Note: the PDK is modified. The flow below ran on IHP SG13G2 with a modified .lib file, in which the cells' delays, pin capacitances and power were randomly rescaled. The results are therefore not those of the original IHP SG13G2. The other PDK files (.lef, .gds, wire RC) are unchanged.

[src/rtl/model_pkg.sv]
// model_pkg: shared constants and helpers for the input conditioner.
//   SYNC_STAGES_DEF   - default synchroniser depth
//   STABLE_CYCLES_DEF - default debounce length
//   cnt_width()       - debounce counter width, clog2(n+1) with a floor of 1
`timescale 1ns/1ps
package model_pkg;

   localparam int SYNC_STAGES_DEF   = 2;
   localparam int STABLE_CYCLES_DEF = 4;

   function automatic int cnt_width(input int stable_cycles);
      int w;
      w = $clog2(stable_cycles + 1);
      return (w < 1) ? 1 : w;
   endfunction

endpackage

[src/rtl/model_sync.sv]
// model_sync: plain shift chain forming the back end of the synchroniser.
//   clk   - rising-edge clock
//   rst_n - async active-low reset, clears every stage
//   d     - input from the capture flop
//   q     - output of the last stage
`timescale 1ns/1ps
module model_sync #(
   parameter int STAGES = 1
) (
   input  logic clk,
   input  logic rst_n,
   input  logic d,
   output logic q
);

   logic [STAGES-1:0] sh_q;

   always_ff @(posedge clk or negedge rst_n) begin
      if (!rst_n) begin
         sh_q <= '0;
      end else begin
         sh_q[0] <= d;
         for (int i = 1; i < STAGES; i++) sh_q[i] <= sh_q[i-1];
      end
   end

   assign q = sh_q[STAGES-1];

endmodule

[src/rtl/model.sv]
// model: single-bit input conditioner (X/Z scrub, synchronise, debounce).
//   clk          - rising-edge clock
//   rst_n        - async active-low reset
//   in           - raw input, may carry 0/1/X/Z
//   out          - clean, synchronised, debounced level
//   rise / fall  - one-cycle pulses coincident with out changing
//   in_invalid   - high the cycle after an edge that sampled X/Z
//   invalid_seen - sticky X/Z flag, cleared only by reset
`timescale 1ns/1ps
module model
   import model_pkg::*;
#(
   parameter int SYNC_STAGES   = SYNC_STAGES_DEF,
   parameter int STABLE_CYCLES = STABLE_CYCLES_DEF
) (
   input  logic clk,
   input  logic rst_n,
   input  logic in,
   output logic out,
   output logic rise,
   output logic fall,
   output logic in_invalid,
   output logic invalid_seen
);

   localparam int               CNT_W    = cnt_width(STABLE_CYCLES);
   localparam logic [CNT_W-1:0] CNT_LAST = CNT_W'(STABLE_CYCLES - 1);

   logic             stage1_q, stage1_d;
   logic             cand;
   logic [CNT_W-1:0] cnt_q, cnt_d;
   logic             out_q, out_d;
   logic             rise_q, fall_q;
   logic             inv_q, seen_q;
   logic             in_valid;

   // 4-state compare: X/Z fails both tests in simulation; synthesis sees
   // a 2-state input and folds this to constant 1.
   assign in_valid = (in === 1'b0) || (in === 1'b1);

   // X/Z freezes the capture flop so the last valid level is kept.
   assign stage1_d = in_valid ? in : stage1_q;

   model_sync #(
      .STAGES (SYNC_STAGES - 1)
   ) u_sync (
      .clk   (clk),
      .rst_n (rst_n),
      .d     (stage1_q),
      .q     (cand)
   );

   always_comb begin
      cnt_d = '0;
      out_d = out_q;
      if (cand != out_q) begin
         if (cnt_q == CNT_LAST) out_d = cand;
         else                   cnt_d = cnt_q + 1'b1;
      end
   end

   always_ff @(posedge clk or negedge rst_n) begin
      if (!rst_n) begin
         stage1_q <= 1'b0;
         cnt_q    <= '0;
         out_q    <= 1'b0;
         rise_q   <= 1'b0;
         fall_q   <= 1'b0;
         inv_q    <= 1'b0;
         seen_q   <= 1'b0;
      end else begin
         stage1_q <= stage1_d;
         cnt_q    <= cnt_d;
         out_q    <= out_d;
         // Pulses are registered alongside out so they line up with it.
         rise_q   <= out_d & ~out_q;
         fall_q   <= ~out_d & out_q;
         inv_q    <= ~in_valid;
         seen_q   <= seen_q | ~in_valid;
      end
   end

   assign out          = out_q;
   assign rise         = rise_q;
   assign fall         = fall_q;
   assign in_invalid   = inv_q;
   assign invalid_seen = seen_q;

endmodule

[config.mk]
export PLATFORM = ihp-sg13g2
export DESIGN_NAME = model
export DESIGN_NICKNAME = d
export VERILOG_FILES = /design/src/rtl/model_pkg.sv /design/src/rtl/model_sync.sv /design/src/rtl/model.sv
export SDC_FILE = /design/constraint.sdc
export NUM_CORES = 1
export LEC_CHECK = 0
export BUFFER_PORTS_ARGS = -buffer_cell sg13g2_buf_2
export CAP_MARGIN = 20
export CORE_AREA = 35 35 98 101
export DETAILED_ROUTE_END_ITERATION = 7
export DIE_AREA = 0 0 133 136
export LIB_FILES = /design/modified/sg13g2_stdcell_typ_1p20V_25C.lib
export PLACE_DENSITY = 0.37
export RECOVER_POWER = 50
export SLEW_MARGIN = 20
export SYNTH_ARGS = -nofsm -noshare
export SYNTH_HDL_FRONTEND = slang
export SYNTH_SLANG_ARGS = --single-unit
export TNS_END_PERCENT = 20
[constraint.sdc]
create_clock -name clk -period 1.5 [get_ports clk]
set_clock_uncertainty 0.1 [all_clocks]
set_input_delay 0.3 -clock clk [delete_from_list [all_inputs] [get_ports clk]]
set_output_delay 0.3 -clock clk [all_outputs]
set_load 0.1 [all_outputs]
[ihp-sg13g2_excerpts/config.mk]
# Excerpt of ihp-sg13g2/config.mk
# The design's config.mk overrides what is set with ?=.
export DONT_USE_CELLS += \
sg13g2_lgcp_1 \
sg13g2_sighold \
sg13g2_slgcp_1 \
sg13g2_dfrbp_2
export IO_PLACER_V ?= Metal2
export IO_PLACER_H ?= Metal3
export MIN_ROUTING_LAYER    ?= Metal2
export MAX_ROUTING_LAYER    ?= Metal5
[ihp-sg13g2_excerpts/tech.lef]
# Excerpt of ihp-sg13g2/lef/sg13g2_tech.lef
LAYER Metal1
  TYPE ROUTING ;
  DIRECTION HORIZONTAL ;
  PITCH 0.42 ;
  WIDTH 0.16 ;
END Metal1
LAYER Metal2
  TYPE ROUTING ;
  DIRECTION VERTICAL ;
  PITCH 0.48 ;
  WIDTH 0.20 ;
END Metal2
LAYER Metal3
  TYPE ROUTING ;
  DIRECTION HORIZONTAL ;
  PITCH 0.42 ;
  WIDTH 0.20 ;
END Metal3
LAYER Metal4
  TYPE ROUTING ;
  DIRECTION VERTICAL ;
  PITCH 0.48 ;
  WIDTH 0.20 ;
END Metal4
LAYER Metal5
  TYPE ROUTING ;
  DIRECTION HORIZONTAL ;
  PITCH 0.42 ;
  WIDTH 0.20 ;
END Metal5
# Excerpt of ihp-sg13g2/lef/sg13g2_stdcell.lef
SITE CoreSite
  CLASS CORE ;
  SIZE 0.48 BY 3.78 ;
END CoreSite
[ihp-sg13g2_excerpts/setRC.tcl]
# Excerpt of ihp-sg13g2/setRC.tcl
# Resistance in kohm and capacitance in pF, per um of wire. Final timing uses extracted values instead.
set_layer_rc -layer Metal2 -resistance 2.53519E-03 -capacitance 1.69121E-04
set_layer_rc -layer Metal3 -resistance 1.54329E-03 -capacitance 1.82832E-04
set_layer_rc -layer Metal4 -resistance 6.31424E-04 -capacitance 1.66454E-04
set_layer_rc -layer Metal5 -resistance 6.84051E-04 -capacitance 8.57431E-05
set_wire_rc -signal -resistance 2.07259E-03 -capacitance 1.73072E-04
set_wire_rc -clock -resistance 2.48603E-03 -capacitance 1.44812E-04
[ihp-sg13g2_excerpts/modified/cells.lib]
/* Modified .lib (not the original IHP SG13G2 values) */
/* An excerpt, not the whole library; the values are the modified ones that the flow read. Cells:
   for some kinds of gate, the type with the most instances after synthesis of the first run. Some
   cells of the worst setup path after layout of the first run are included. Some of that path's
   arcs have their delay table, with only the index points near the path's slews and loads. Further
   tables are examples, with their first few index points only. Other cells, attributes and tables
   are omitted. */
/* /design/modified/sg13g2_stdcell_typ_1p20V_25C.lib (modified) */
library (sg13g2_stdcell_typ_1p20V_25C) {
  delay_model : table_lookup;
  capacitive_load_unit (1,pf);
  leakage_power_unit : "1pW";
  time_unit : "1ns";
  voltage_unit : "1V";
  input_threshold_pct_fall : 50;
  input_threshold_pct_rise : 50;
  nom_voltage : 1.2;
  output_threshold_pct_fall : 50;
  output_threshold_pct_rise : 50;
  slew_lower_threshold_pct_fall : 20;
  slew_lower_threshold_pct_rise : 20;
  slew_upper_threshold_pct_fall : 80;
  slew_upper_threshold_pct_rise : 80;
  power_lut_template (POWER_7x7ds1) {
    variable_1 : input_transition_time;
    variable_2 : total_output_net_capacitance;
  }
  lu_table_template (TIMING_DELAY_7x7ds1) {
    variable_1 : input_net_transition;
    variable_2 : total_output_net_capacitance;
  }
  power_lut_template (passive_POWER_7x1ds1) {
    variable_1 : input_transition_time;
  }
  cell (sg13g2_and2_1) {
    area : 9.072;
    cell_leakage_power : 72.9333;
    pin (X) {
      direction : "output";
      function : "(A*B)";
      max_capacitance : 0.3;
      timing () {
        related_pin : "A";
        timing_sense : positive_unate;
        timing_type : combinational;
        cell_rise (TIMING_DELAY_7x7ds1) {
          index_1 ("0.0186, 0.0966, 0.174");
          index_2 ("0.001, 0.0234, 0.039");
          values ( \
            "0.0510491, 0.104013, 0.137664", \
            "0.0758351, 0.129549, 0.163141", \
            "0.0921005, 0.14645, 0.180217" \
          );
        }
      }
    }
    pin (A) {
      direction : "input";
      capacitance : 0.00193235;
    }
    pin (B) {
      direction : "input";
      capacitance : 0.00192745;
    }
  }
  cell (sg13g2_buf_1) {
    area : 7.2576;
    cell_leakage_power : 76.1187;
    pin (X) {
      direction : "output";
      function : "A";
      max_capacitance : 0.3;
    }
    pin (A) {
      direction : "input";
      capacitance : 0.00185598;
    }
  }
  cell (sg13g2_buf_2) {
    area : 9.072;
    pin (X) {
      direction : "output";
      function : "A";
      max_capacitance : 0.6;
      timing () {
        related_pin : "A";
        timing_sense : positive_unate;
        timing_type : combinational;
        cell_rise (TIMING_DELAY_7x7ds1) {
          index_1 ("0.0966, 0.174");
          index_2 ("0.0468, 0.078, 0.1296");
          values ( \
            "0.199315, 0.252212, 0.339213", \
            "0.230419, 0.283398, 0.370506" \
          );
        }
      }
    }
    pin (A) {
      direction : "input";
      capacitance : 0.00214779;
    }
  }
  cell (sg13g2_dfrbpq_1) {
    area : 48.9888;
    cell_leakage_power : 464.57;
    pin (Q) {
      direction : "output";
      function : "IQ";
      max_capacitance : 0.3;
      timing () {
        related_pin : "CLK";
        timing_sense : non_unate;
        timing_type : rising_edge;
        cell_rise (TIMING_DELAY_7x7ds1) {
          index_1 ("0.0186, 0.0966");
          index_2 ("0.001, 0.0234");
          values ( \
            "0.179759, 0.254789", \
            "0.222965, 0.298657" \
          );
        }
      }
    }
    pin (CLK) {
      direction : "input";
      capacitance : 0.00210496;
      internal_power () {
        rise_power (passive_POWER_7x1ds1) {
          index_1 ("0.0186, 0.0966, 0.174");
          values ( \
            "0.0123724, 0.0119398, 0.0119693" \
          );
        }
      }
    }
    pin (D) {
      direction : "input";
      capacitance : 0.00107891;
    }
    pin (RESET_B) {
      direction : "input";
      capacitance : 0.00386586;
    }
    ff (IQ,IQN) {
      clear : "RESET_B'";
      clocked_on : "CLK";
      next_state : "D";
    }
  }
  cell (sg13g2_inv_1) {
    area : 5.4432;
    cell_leakage_power : 51.6626;
    pin (Y) {
      direction : "output";
      function : "!(A)";
      max_capacitance : 0.3;
      timing () {
        related_pin : "A";
        timing_sense : negative_unate;
        timing_type : combinational;
        cell_rise (TIMING_DELAY_7x7ds1) {
          index_1 ("0.0186, 0.0966");
          index_2 ("0.001, 0.0234, 0.039");
          values ( \
            "0.0298188, 0.123101, 0.185799", \
            "0.0577584, 0.1847, 0.249896" \
          );
        }
      }
    }
    pin (A) {
      direction : "input";
      capacitance : 0.00237998;
    }
  }
  cell (sg13g2_mux2_1) {
    area : 18.144;
    cell_leakage_power : 115.779;
    pin (X) {
      direction : "output";
      function : "(!S*A0)+(S*A1)";
      max_capacitance : 0.3;
      timing () {
        related_pin : "A0";
        timing_sense : positive_unate;
        timing_type : combinational;
        cell_rise (TIMING_DELAY_7x7ds1) {
          index_1 ("0.0186, 0.0966");
          index_2 ("0.001, 0.0234, 0.039");
          values ( \
            "0.0948702, 0.179673, 0.232977", \
            "0.137516, 0.222718, 0.276138" \
          );
        }
      }
    }
    pin (A0) {
      direction : "input";
      capacitance : 0.00261372;
    }
    pin (A1) {
      direction : "input";
      capacitance : 0.00271153;
    }
    pin (S) {
      direction : "input";
      capacitance : 0.00474729;
    }
  }
  cell (sg13g2_nand3b_1) {
    area : 12.7008;
    cell_leakage_power : 103.583;
    pin (Y) {
      direction : "output";
      function : "!(!A_N*B*C)";
      max_capacitance : 0.3;
      timing () {
        related_pin : "A_N";
        timing_sense : positive_unate;
        timing_type : combinational;
        cell_rise (TIMING_DELAY_7x7ds1) {
          index_1 ("0.0186, 0.0966");
          index_2 ("0.001, 0.0234");
          values ( \
            "0.0702821, 0.15296", \
            "0.113084, 0.196572" \
          );
        }
      }
    }
    pin (A_N) {
      direction : "input";
      capacitance : 0.00164469;
    }
    pin (B) {
      direction : "input";
      capacitance : 0.00220009;
    }
    pin (C) {
      direction : "input";
      capacitance : 0.00221248;
    }
  }
  cell (sg13g2_nor3_1) {
    area : 9.072;
    cell_leakage_power : 61.8047;
    pin (Y) {
      direction : "output";
      function : "!(A+B+C)";
      max_capacitance : 0.3;
      timing () {
        related_pin : "A";
        timing_sense : negative_unate;
        timing_type : combinational;
        cell_rise (TIMING_DELAY_7x7ds1) {
          index_1 ("0.0186, 0.0966, 0.174");
          index_2 ("0.001, 0.0234");
          values ( \
            "0.0690899, 0.248042", \
            "0.092106, 0.272686", \
            "0.106084, 0.292215" \
          );
        }
      }
      internal_power () {
        related_pin : "C";
        rise_power (POWER_7x7ds1) {
          index_1 ("0.0186, 0.0966, 0.174");
          index_2 ("0.001, 0.0234, 0.039");
          values ( \
            "0.00390589, 0.00433554, 0.00432708", \
            "0.00372839, 0.00405345, 0.00407328", \
            "0.00388324, 0.00398013, 0.00400072" \
          );
        }
      }
    }
    pin (A) {
      direction : "input";
      capacitance : 0.00325186;
    }
    pin (B) {
      direction : "input";
      capacitance : 0.00326404;
    }
    pin (C) {
      direction : "input";
      capacitance : 0.00313066;
    }
  }
  cell (sg13g2_tielo) {
    area : 7.2576;
    cell_leakage_power : 28.924;
    pin (L_LO) {
      direction : "output";
      function : "0";
    }
  }
  cell (sg13g2_xnor2_1) {
    area : 14.5152;
    cell_leakage_power : 105.174;
    pin (Y) {
      direction : "output";
      function : "!(A^B)";
      max_capacitance : 0.3;
      timing () {
        related_pin : "A";
        timing_sense : non_unate;
        timing_type : combinational;
        cell_rise (TIMING_DELAY_7x7ds1) {
          index_1 ("0.0186, 0.0966");
          index_2 ("0.001, 0.0234, 0.039");
          values ( \
            "0.0761545, 0.260981, 0.386886", \
            "0.114713, 0.306016, 0.432431" \
          );
        }
      }
      internal_power () {
        related_pin : "B";
        rise_power (POWER_7x7ds1) {
          index_1 ("0.0186, 0.0966");
          index_2 ("0.001, 0.0234");
          values ( \
            "0.0103411, 0.0102981", \
            "0.00990271, 0.0101077" \
          );
        }
      }
    }
    pin (A) {
      direction : "input";
      capacitance : 0.00579044;
    }
    pin (B) {
      direction : "input";
      capacitance : 0.00524096;
    }
  }
}
(results with the modified .lib)
# == Use of the excerpt's cells after synthesis of the first run ==
# synth_cells_by_type
cell,count,total_area_um2
dfrbpq_1,8,391.9
nor3_1,3,27.2
inv_1,3,16.3
xnor2_1,2,29.0
buf_1,2,14.5
mux2_1,1,18.1
nand3b_1,1,12.7
and2_1,1,9.1
tielo,1,7.3
types not in the excerpt (1),2,14.5
all cells,24,540.7

# == Slew, load and delay along the final worst setup path of the first run ==
# Extracted parasitics: loads include the wires, and delays are computed at the effective capacitance, not at the whole load.
# layout_path_start
path_kind,reg2out
launch_clock_arrival_ns,0.1741
# layout_arcs
cell,arc,edges,wire_delay_in_ns,in_slew_ns,fanout,load_cap_pF,arc_delay_ns,out_arrival_ns
dfrbpq_1,CLK -> Q,rise -> rise,0.0000,0.0468,5,0.0205,0.2608,0.4349
buf_2,A -> X,rise -> rise,0.0001,0.1042,1,0.1042,0.2977,0.7327
# layout_capture
arrival_time_ns,0.7351
required_time_ns,1.1000
slack_ns,0.3649

(results with the modified .lib)
==> results.cfg, run 1 <==
[status]
status = finished, final reports clean

[layout]
fill_cells = 287
final_cell_area_sq_um = 604
area_growth_pct = 11.7
final_net_count = 36
diodes = 0
drive_above_1_share = 0.226

[worst_setup_path]
cp-start-kind = flip-flop
path_buf_inv = 1
cp_slowest_cell = buf_2
worstPathArrival_ps = 740
end_kind = output port
required_ps = 1100
crit_chain = buf_2
worst-setup-path-type = reg2out
max_stage_delay_ps = 300
path_delay_family = buffers and inverters
crit_path_max_fanout = 5

[yosys]
yosys_warnings = 1
synth_simple_gate_area_share = 0.117
synth_compound_area_frac = 0
synth.most_common_cell = dfrbpq_1
synth_xor_area_frac = 0.0537
synth_seq_cells = 8
ys_top_cells_by_area = dfrbpq_1, xnor2_1, nor3_1
muxShareOfSynthArea = 0.0336
netlist.area_leader.share = 0.725
yosys.area.top_type = dfrbpq_1
syn_avg_cell_area_sq_um = 22.5
synth_cell_types = 10
synth_comb_area_leader = simple AND/OR/NAND/NOR gates
seq_area_frac_synth = 0.725
syn_inst = 24
ys_top_cells_by_count = dfrbpq_1, inv_1, nor3_1
synth_flop_cell = dfrbpq_1
syn-cell-area_sq_um = 541

[die]
rows = 16
die-area_sq_um = 18100
core_region_area_sq_um = 3800
start_util = 0.142
die_h_um = 136
die_w_um = 133
tapCellCount = 0
io_pins = 8

[clock_network]
holdBufCountCts = 0
cts_tree = done
cts_root_buf = buf_2
clock-sinks = 8
cts_setup_buffers = 0
numCtsBuffers = 3
clockBufferDepth = 2
cts_resized = 0
h-tree-depth = 1
path_clk_slew_ps = 50
clock_latency_ps = 170

[sta]
finalSetupViolations = 0
drv_fanout = 0
rsz0062_at_grt = false
fmax_mhz = 881
hold_viol = 0
setup_tns_ps = 0
slew_violations = 0
fin_crit_ps = 1140
fin_crit_sh = 0.757
max-slew-margin-rel = 0.895
tightest_slew_ps = 264

[global_routing]
overflow = 0
grt_max_degree = 9
grt_pass1_vias = 165
grt_util_all_layers = 0.00780
grt_first_pass_wirelength_um = 1280
antenna_found_initial = 0

[drt]
first_iter_violations = 6
firstDrtPassIters = 2
vias_per_cell = 5.06
wl_per_cell_um = 27.9
drt-total-wl_um = 866
ant_nets = 0
drc = 0
num_vias = 157

[hold_path]
hp-class = in2reg

[power_and_ir_drop]
leakagePower_nw = 102
peakVddDrop_mv = 1.58
power_density_nw_per_um2 = 1020

[placed_design]
port_buffers = 5
placed_cell_area_sq_um = 579
gp_congestion = 0.462

[run]
drv_cap = 0
## power breakdown
part           internal, mW  switching (mW)  total [mW]
clock                0.0439          0.0350      0.0790
combinational        0.0397          0.0950       0.135
sequential            0.383          0.0217       0.405
## per-stage QoR
step / hold WS, ps / setup WS (ps) / util / power (mW) / instances
floorplan: 111 / 329 / - / 0.518 / 25
global placement: 113 / 571 / 0.152 / 0.549 / 28
detailed placement: 114 / 555 / 0.152 / 0.546 / 28
CTS: 117 / 346 / 0.159 / 0.626 / 31
global route: 101 / 295 / 0.159 / 0.649 / 31
finish: 124 / 365 / 0.159 / 0.619 / 31
## logic make-up after synthesis
kind of cell / count (synthesis)
DFF: 8
xor gates and xnor gates: 2
muxes: 1
other: 1
buffers and inverters: 5
and+or+nand+nor: 7
## path summary, 6_finish.rpt
| check | from | endpoint | slack [ps] | depth (start not counted) |
|---|---|---|---|---|
| worst max-delay path | out | out | 360 | 1 |
| worst min-delay path | in | stage1_q | 120 | 1 |
| worst max register to register | cnt_q[0] | out | 600 | 2 |
| worst min register to register | stage1_q | u_sync.q | 130 | 0 |
| max in group asynchronous | rst_n | rise | 870 | 1 |
| min in group asynchronous | rst_n | cnt_q[1] | 400 | 1 |
## state kept, by name, indices dropped and copies added (netlist names)
name and count:
cnt_q 3, fall 1, out 1, rise 1, stage1_q 1, u_sync.q 1
## area by class of cell
type                    count  area, sq um  area share
tie cells                   2         14.5      0.0240
flip-flops and latches      8          392       0.649
multi-input cells          10          111       0.183
repair buffers              5         43.5      0.0721
inverters                   3         16.3      0.0270
clock buffers               3         27.2      0.0450
## cell usage in the layout (no fill, tap or decap)
master,count
mux2_1,1
buf_2,7
nor2_1,2
inv_1,3
buf_1,1
nor3_1,3
nand3b_1,1
dfrbpq_1,8
tielo,2
xnor2_1,2
and2_1,1
## per-layer routing
metal | track usage | routed length (um) | vias to the layer above
Metal3 | 0.0160 | 494 | 0
Metal2 | 0.0150 | 372 | 66
Metal5 | 0 | 0 | -
Metal1 | - | - | 91
Metal4 | 0 | 0 | 0
No activity file was read; power rests on OpenSTA's default activity.
==> run 2, diff against run 1 <==
--- a/config.mk
+++ b/config.mk
@@ -5,13 +5,14 @@
 export SDC_FILE = /design/constraint.sdc
 export NUM_CORES = 1
 export LEC_CHECK = 0
+export ABC_AREA = 1
 export BUFFER_PORTS_ARGS = -buffer_cell sg13g2_buf_2
 export CAP_MARGIN = 20
 export CORE_AREA = 35 35 98 101
 export DETAILED_ROUTE_END_ITERATION = 7
 export DIE_AREA = 0 0 133 136
 export LIB_FILES = /design/modified/sg13g2_stdcell_typ_1p20V_25C.lib
-export PLACE_DENSITY = 0.37
+export PLACE_DENSITY = 0.38
 export RECOVER_POWER = 50
 export SLEW_MARGIN = 20
 export SYNTH_ARGS = -nofsm -noshare
==> constraint.sdc (replaced) <==
create_clock -name clk -period 1 [get_ports clk]
set_clock_uncertainty 0.1 [all_clocks]
set_input_delay 0.2 -clock clk [delete_from_list [all_inputs] [get_ports clk]]
set_output_delay 0.2 -clock clk [all_outputs]
set_load 0.1 [all_outputs]
(results with the modified .lib)
==> run 2 against run 1 <==
Sequential share of layout area shrank 3.2 points. Synthesized cell count rose by 13%. Largest power group unchanged. Highest routed layer unchanged. Critical endpoint is now rise. Sequential power is 50% higher. Worst hold slack worse by 110 ps. Register-to-register slack got worse by 330 ps. Combinational power increased by 59%. Global-route usage hardly changed. Final cell count is 13% higher. Non-clock buffer count stayed put. Largest cell class unchanged. Via count increased by 15%.
==> results.cfg, run 2 <==
[global_routing]
grt_util_all_layers = 0.00808
grt_pass1_vias = 233
grt_first_pass_wirelength_um = 1380
grt_max_degree = 9
antenna_found_initial = 0
overflow = 0

[power_and_ir_drop]
combPwrFrac = 0.225
p_int_mw = 0.736
p_clk_frac = 0.139
p_switching_mw = 0.221
leakagePower_nw = 102
peakVddDrop_mv = 4.98
power_density_nw_per_um2 = 1500
swShare = 0.230
power_frac_seq = 0.636

[worst_setup_path]
end_kind = output port
worst-setup-path-type = reg2out
path_delay_family = buffers and inverters
cp-start-kind = flip-flop
crit_path_max_fanout = 1
worstPathArrival_ps = 630
cp_slowest_cell = buf_2
required_ps = 700
max_stage_delay_ps = 250
path_buf_inv = 1
crit_chain = buf_2

[die]
die_w_um = 133
die-area_sq_um = 18100
start_util = 0.147
rows = 16
tapCellCount = 0
die_h_um = 136
core_region_area_sq_um = 3800
io_pins = 8

[layout]
final_cell_area_sq_um = 639
top_register = cnt_q
final_util = 0.168
final_cell_mix = dfrbpq_1, buf_2
largest_reg_flops = 3
fill_cells = 279
drive_above_1_share = 0.429
area_growth_pct = 13.9
final_net_count = 39
layout_commonest_cell = dfrbpq_1
diodes = 0

[drt]
firstDrtPassIters = 2
drt-total-wl_um = 853
drc = 0
ant_nets = 0
vias_per_cell = 5.14
first_iter_violations = 1
wl_per_cell_um = 24.4
num_vias = 180

[sta]
max-slew-margin-rel = 0.895
tightest_slew_ps = 263
setup_tns_ps = 0
fin_crit_ps = 926
drv_fanout = 0
rsz0062_at_grt = false
slew_violations = 0
fin_crit_sh = 0.926
fmax_mhz = 1080
hold_viol = 0
finalSetupViolations = 0

[clock_network]
clock_latency_ps = 180
path_clk_slew_ps = 50
clock-sinks = 8
h-tree-depth = 1
holdBufCountCts = 0
cts_root_buf = buf_2
cts_tree = done
numCtsBuffers = 3
clockBufferDepth = 2

[yosys]
syn-cell-area_sq_um = 561
ys_top_cells_by_area = dfrbpq_1, nor2_2, nor2b_1
synth_seq_cells = 8
yosys_warnings = 1
muxShareOfSynthArea = 0
synth_flop_cell = dfrbpq_1
yosys.area.top_type = dfrbpq_1
netlist.area_leader.share = 0.699
seq_area_frac_synth = 0.699
synth_cell_types = 13
synth.most_common_cell = dfrbpq_1
synth_simple_gate_area_share = 0.204
synth_comb_area_leader = simple AND/OR/NAND/NOR gates
syn_inst = 27
synth_compound_area_frac = 0.0324
syn_avg_cell_area_sq_um = 20.8
synth_xor_area_frac = 0

[hold_path]
hp-class = in2reg

[placed_design]
port_buffers = 5
dpl.hpwl_um = 701
gp_congestion = 0.474
placed_cell_area_sq_um = 601

[status]
status = finished, final reports clean

[run]
drv_cap = 0
run 2: cell count changes after synthesis, moves of 2 or more:
| cell | before | now |
|---|---|---|
| nor2b_1 | 0 | 2 |
| xnor2_1 | 2 | 0 |
| nor2_2 | 0 | 2 |
| o21ai_1 | 0 | 2 |
| inv_1 | 3 | 0 |
| inv_2 | 0 | 2 |
run 2: per-stage QoR:
step	cells	power (mW)	hold WS (ps)	worst slack, ps
after floorplan	28	0.784	111	127
after global placement	31	0.827	115	215
after detailed placement	31	0.826	115	205
after CTS	35	0.968	12.1	54.5
after global routing	35	0.999	2.26	16.4
final	35	0.957	18.6	73.7
run 2: layout make-up:
class,instances,area (sq um),area share
Multi-Input combinational cell,14,132,0.207
Sequential cell,8,394,0.616
Timing Repair Buffer,5,49.0,0.0767
Inverter,2,14.5,0.0227
Clock buffer,4,34.5,0.0540
Tie cell,2,14.5,0.0227
run 2: logic make-up after synthesis:
logic type / after synthesis
AND/OR/NAND/NOR: 12
flip-flops: 8
buffers and inverters: 4
AO/OA/AOI/OAI: 2
other: 1
run 2: worst paths after layout:
check                           cells past startpoint  slack (ps)     start       end
min in group asynchronous                           1         310     rst_n  stage1_q
worst max register to register                      3         270  cnt_q[0]       out
worst min register to register                      0         130  stage1_q  u_sync.q
worst max-delay path                                1          70      rise      rise
worst min-delay path                                1          20        in  stage1_q
max in group asynchronous                           1         460     rst_n      rise
run 2: power by group through the flow:
stage | sequential [mW] | clock [mW] | combinational (mW)
after floorplan | 0.689 | 0 | 0.0954
after global placement | 0.614 | 0 | 0.213
after detailed placement | 0.617 | 0 | 0.209
after CTS | 0.609 | 0.139 | 0.220
after global routing | 0.616 | 0.151 | 0.232
final | 0.609 | 0.133 | 0.215
run 2: layer usage:
metal | vias to the layer above | global-route usage | wire, um
Metal1 | 102 | - | -
Metal3 | 0 | 0.0209 | 602
Metal2 | 78 | 0.00989 | 251
Metal4 | 0 | 0 | 0
Metal5 | - | 0 | 0
run 2: timing repair:
action	CTS	global route
setup buffers	0	0
endpoints found under the setup margin	1	0
resized for setup	1	0
==> run 3, diff against run 2 <==
==> constraint.sdc (replaced) <==
create_clock -name clk -period 1 [get_ports clk]
set_clock_uncertainty 0.1 [all_clocks]
set_input_delay 0.2 -clock clk [delete_from_list [all_inputs] [get_ports clk]]
set_output_delay 0.2 -clock clk [all_outputs]
set_load 0.05 [all_outputs]
(results with the modified .lib)
==> run 3 against run 2 <==
Flip-flop and latch count unchanged. Via count decreased by 0.56%. Maximum frequency increased by 0.30%. First-iteration DRC count increased to 3.0 times the previous value.
==> results.cfg, run 3 (synthesis results as in run 2) <==
[clock_network]
clockBufferDepth = 2
path_clk_slew_ps = 50
clock-sinks = 8
h-tree-depth = 1
cts_tree = done
cts_setup_buffers = 0
holdBufCountCts = 0
clock_latency_ps = 180
cts_root_buf = buf_2
numCtsBuffers = 3

[layout]
final_cell_area_sq_um = 630
final_cell_mix = dfrbpq_1, buf_2
final_net_count = 39
regArea_sq_um = 392
fill_cells = 284
largest_reg_flops = 3
area_growth_pct = 12.3
top_register = cnt_q
drive_above_1_share = 0.412
multi_input_area_sq_um = 132
final_util = 0.166
final_cells = 34
layout_commonest_cell = dfrbpq_1
diodes = 0

[sta]
rsz0062_at_grt = false
fin_crit_sh = 0.923
tightest_slew_ps = 223
hold_viol = 0
fmax_mhz = 1080
finalSetupViolations = 0
worst_hold_slack_ps = 23.4
fin_crit_ps = 923
max-slew-margin-rel = 0.911
setup_tns_ps = 0
slew_violations = 0
setup_ws_ps = 76.5
drv_fanout = 0

[worst_setup_path]
path_buf_inv = 1
end_kind = output port
required_ps = 700
worstPathArrival_ps = 620
cp-start-kind = flip-flop
crit_path_max_fanout = 4
crit_chain = buf_4
path_delay_family = flip-flops
cp_slowest_cell = dfrbpq_1
max_stage_delay_ps = 260
worst-setup-path-type = reg2out

[global_routing]
grt_util_all_layers = 0.00808
grt_pass1_vias = 212
grt_max_degree = 9
overflow = 0
antenna_found_initial = 0
grt_first_pass_wirelength_um = 1350

[drt]
first_iter_violations = 3
drt-total-wl_um = 892
vias_per_cell = 5.26
drc = 0
num_vias = 179
ant_nets = 0
wl_per_cell_um = 26.2
firstDrtPassIters = 2

[power_and_ir_drop]
swShare = 0.194
power_frac_seq = 0.678
peakVddDrop_mv = 4.04
p_clk_frac = 0.136
p_int_mw = 0.719
combPwrFrac = 0.186
leakagePower_nw = 102
design_power_total_mw = 0.892
p_switching_mw = 0.173
power_density_nw_per_um2 = 1420

[placed_design]
dpl.hpwl_um = 713
placedCellCount = 31
placed_cell_area_sq_um = 599
port_buffers = 5
pre_cts_ws_ps = 253
gp_congestion = 0.476

[die]
die_w_um = 133
tapCellCount = 0
die-area_sq_um = 18100
rows = 16
io_pins = 8
die_h_um = 136
start_util = 0.147
core_region_area_sq_um = 3800

[hold_path]
hp-class = in2reg

[status]
status = finished, final reports clean

[run]
drv_cap = 0
[run 3: area by class of cell]
type	instances	share of cell area
Multi-Input combinational cell	14	0.210
Tie cell	2	0.0231
Inverter	2	0.0231
Timing Repair Buffer	5	0.0778
Sequential cell	8	0.622
Clock buffer	3	0.0432
[run 3: metal layers]
metal / global-route usage / routed length, um
Metal2: 0.0119 / 308
Metal3: 0.0193 / 584
Metal4: 0 / 0
Metal5: 0 / 0
[run 3: final timing paths]
| kind | from | slack, ps | cells past startpoint | endpoint |
|---|---|---|---|---|
| setup / recovery | out | 80 | 1 | out |
| hold / removal | in | 20 | 1 | stage1_q |
| setup reg to reg | out | 250 | 3 | cnt_q[1] |
| hold reg to reg | stage1_q | 130 | 0 | u_sync.q |
| max in group asynchronous | rst_n | 470 | 1 | u_sync.q |
| min in group asynchronous | rst_n | 310 | 1 | cnt_q[2] |
[run 3: power by group through the flow]
stage	logic, mW	registers (mW)	clock network (mW)
after floorplan	0.0883	0.645	0
after global placement	0.165	0.610	0
after detailed placement	0.164	0.611	0
after CTS	0.164	0.604	0.127
after global routing	0.183	0.612	0.142
final	0.166	0.604	0.122
[run 3: timing repair]
| item | CTS | global route |
|---|---|---|
| setup endpoints to repair | 0 | 1 |
| resized for setup | 0 | 1 |
| endpoints found under the hold margin | 0 | 0 |
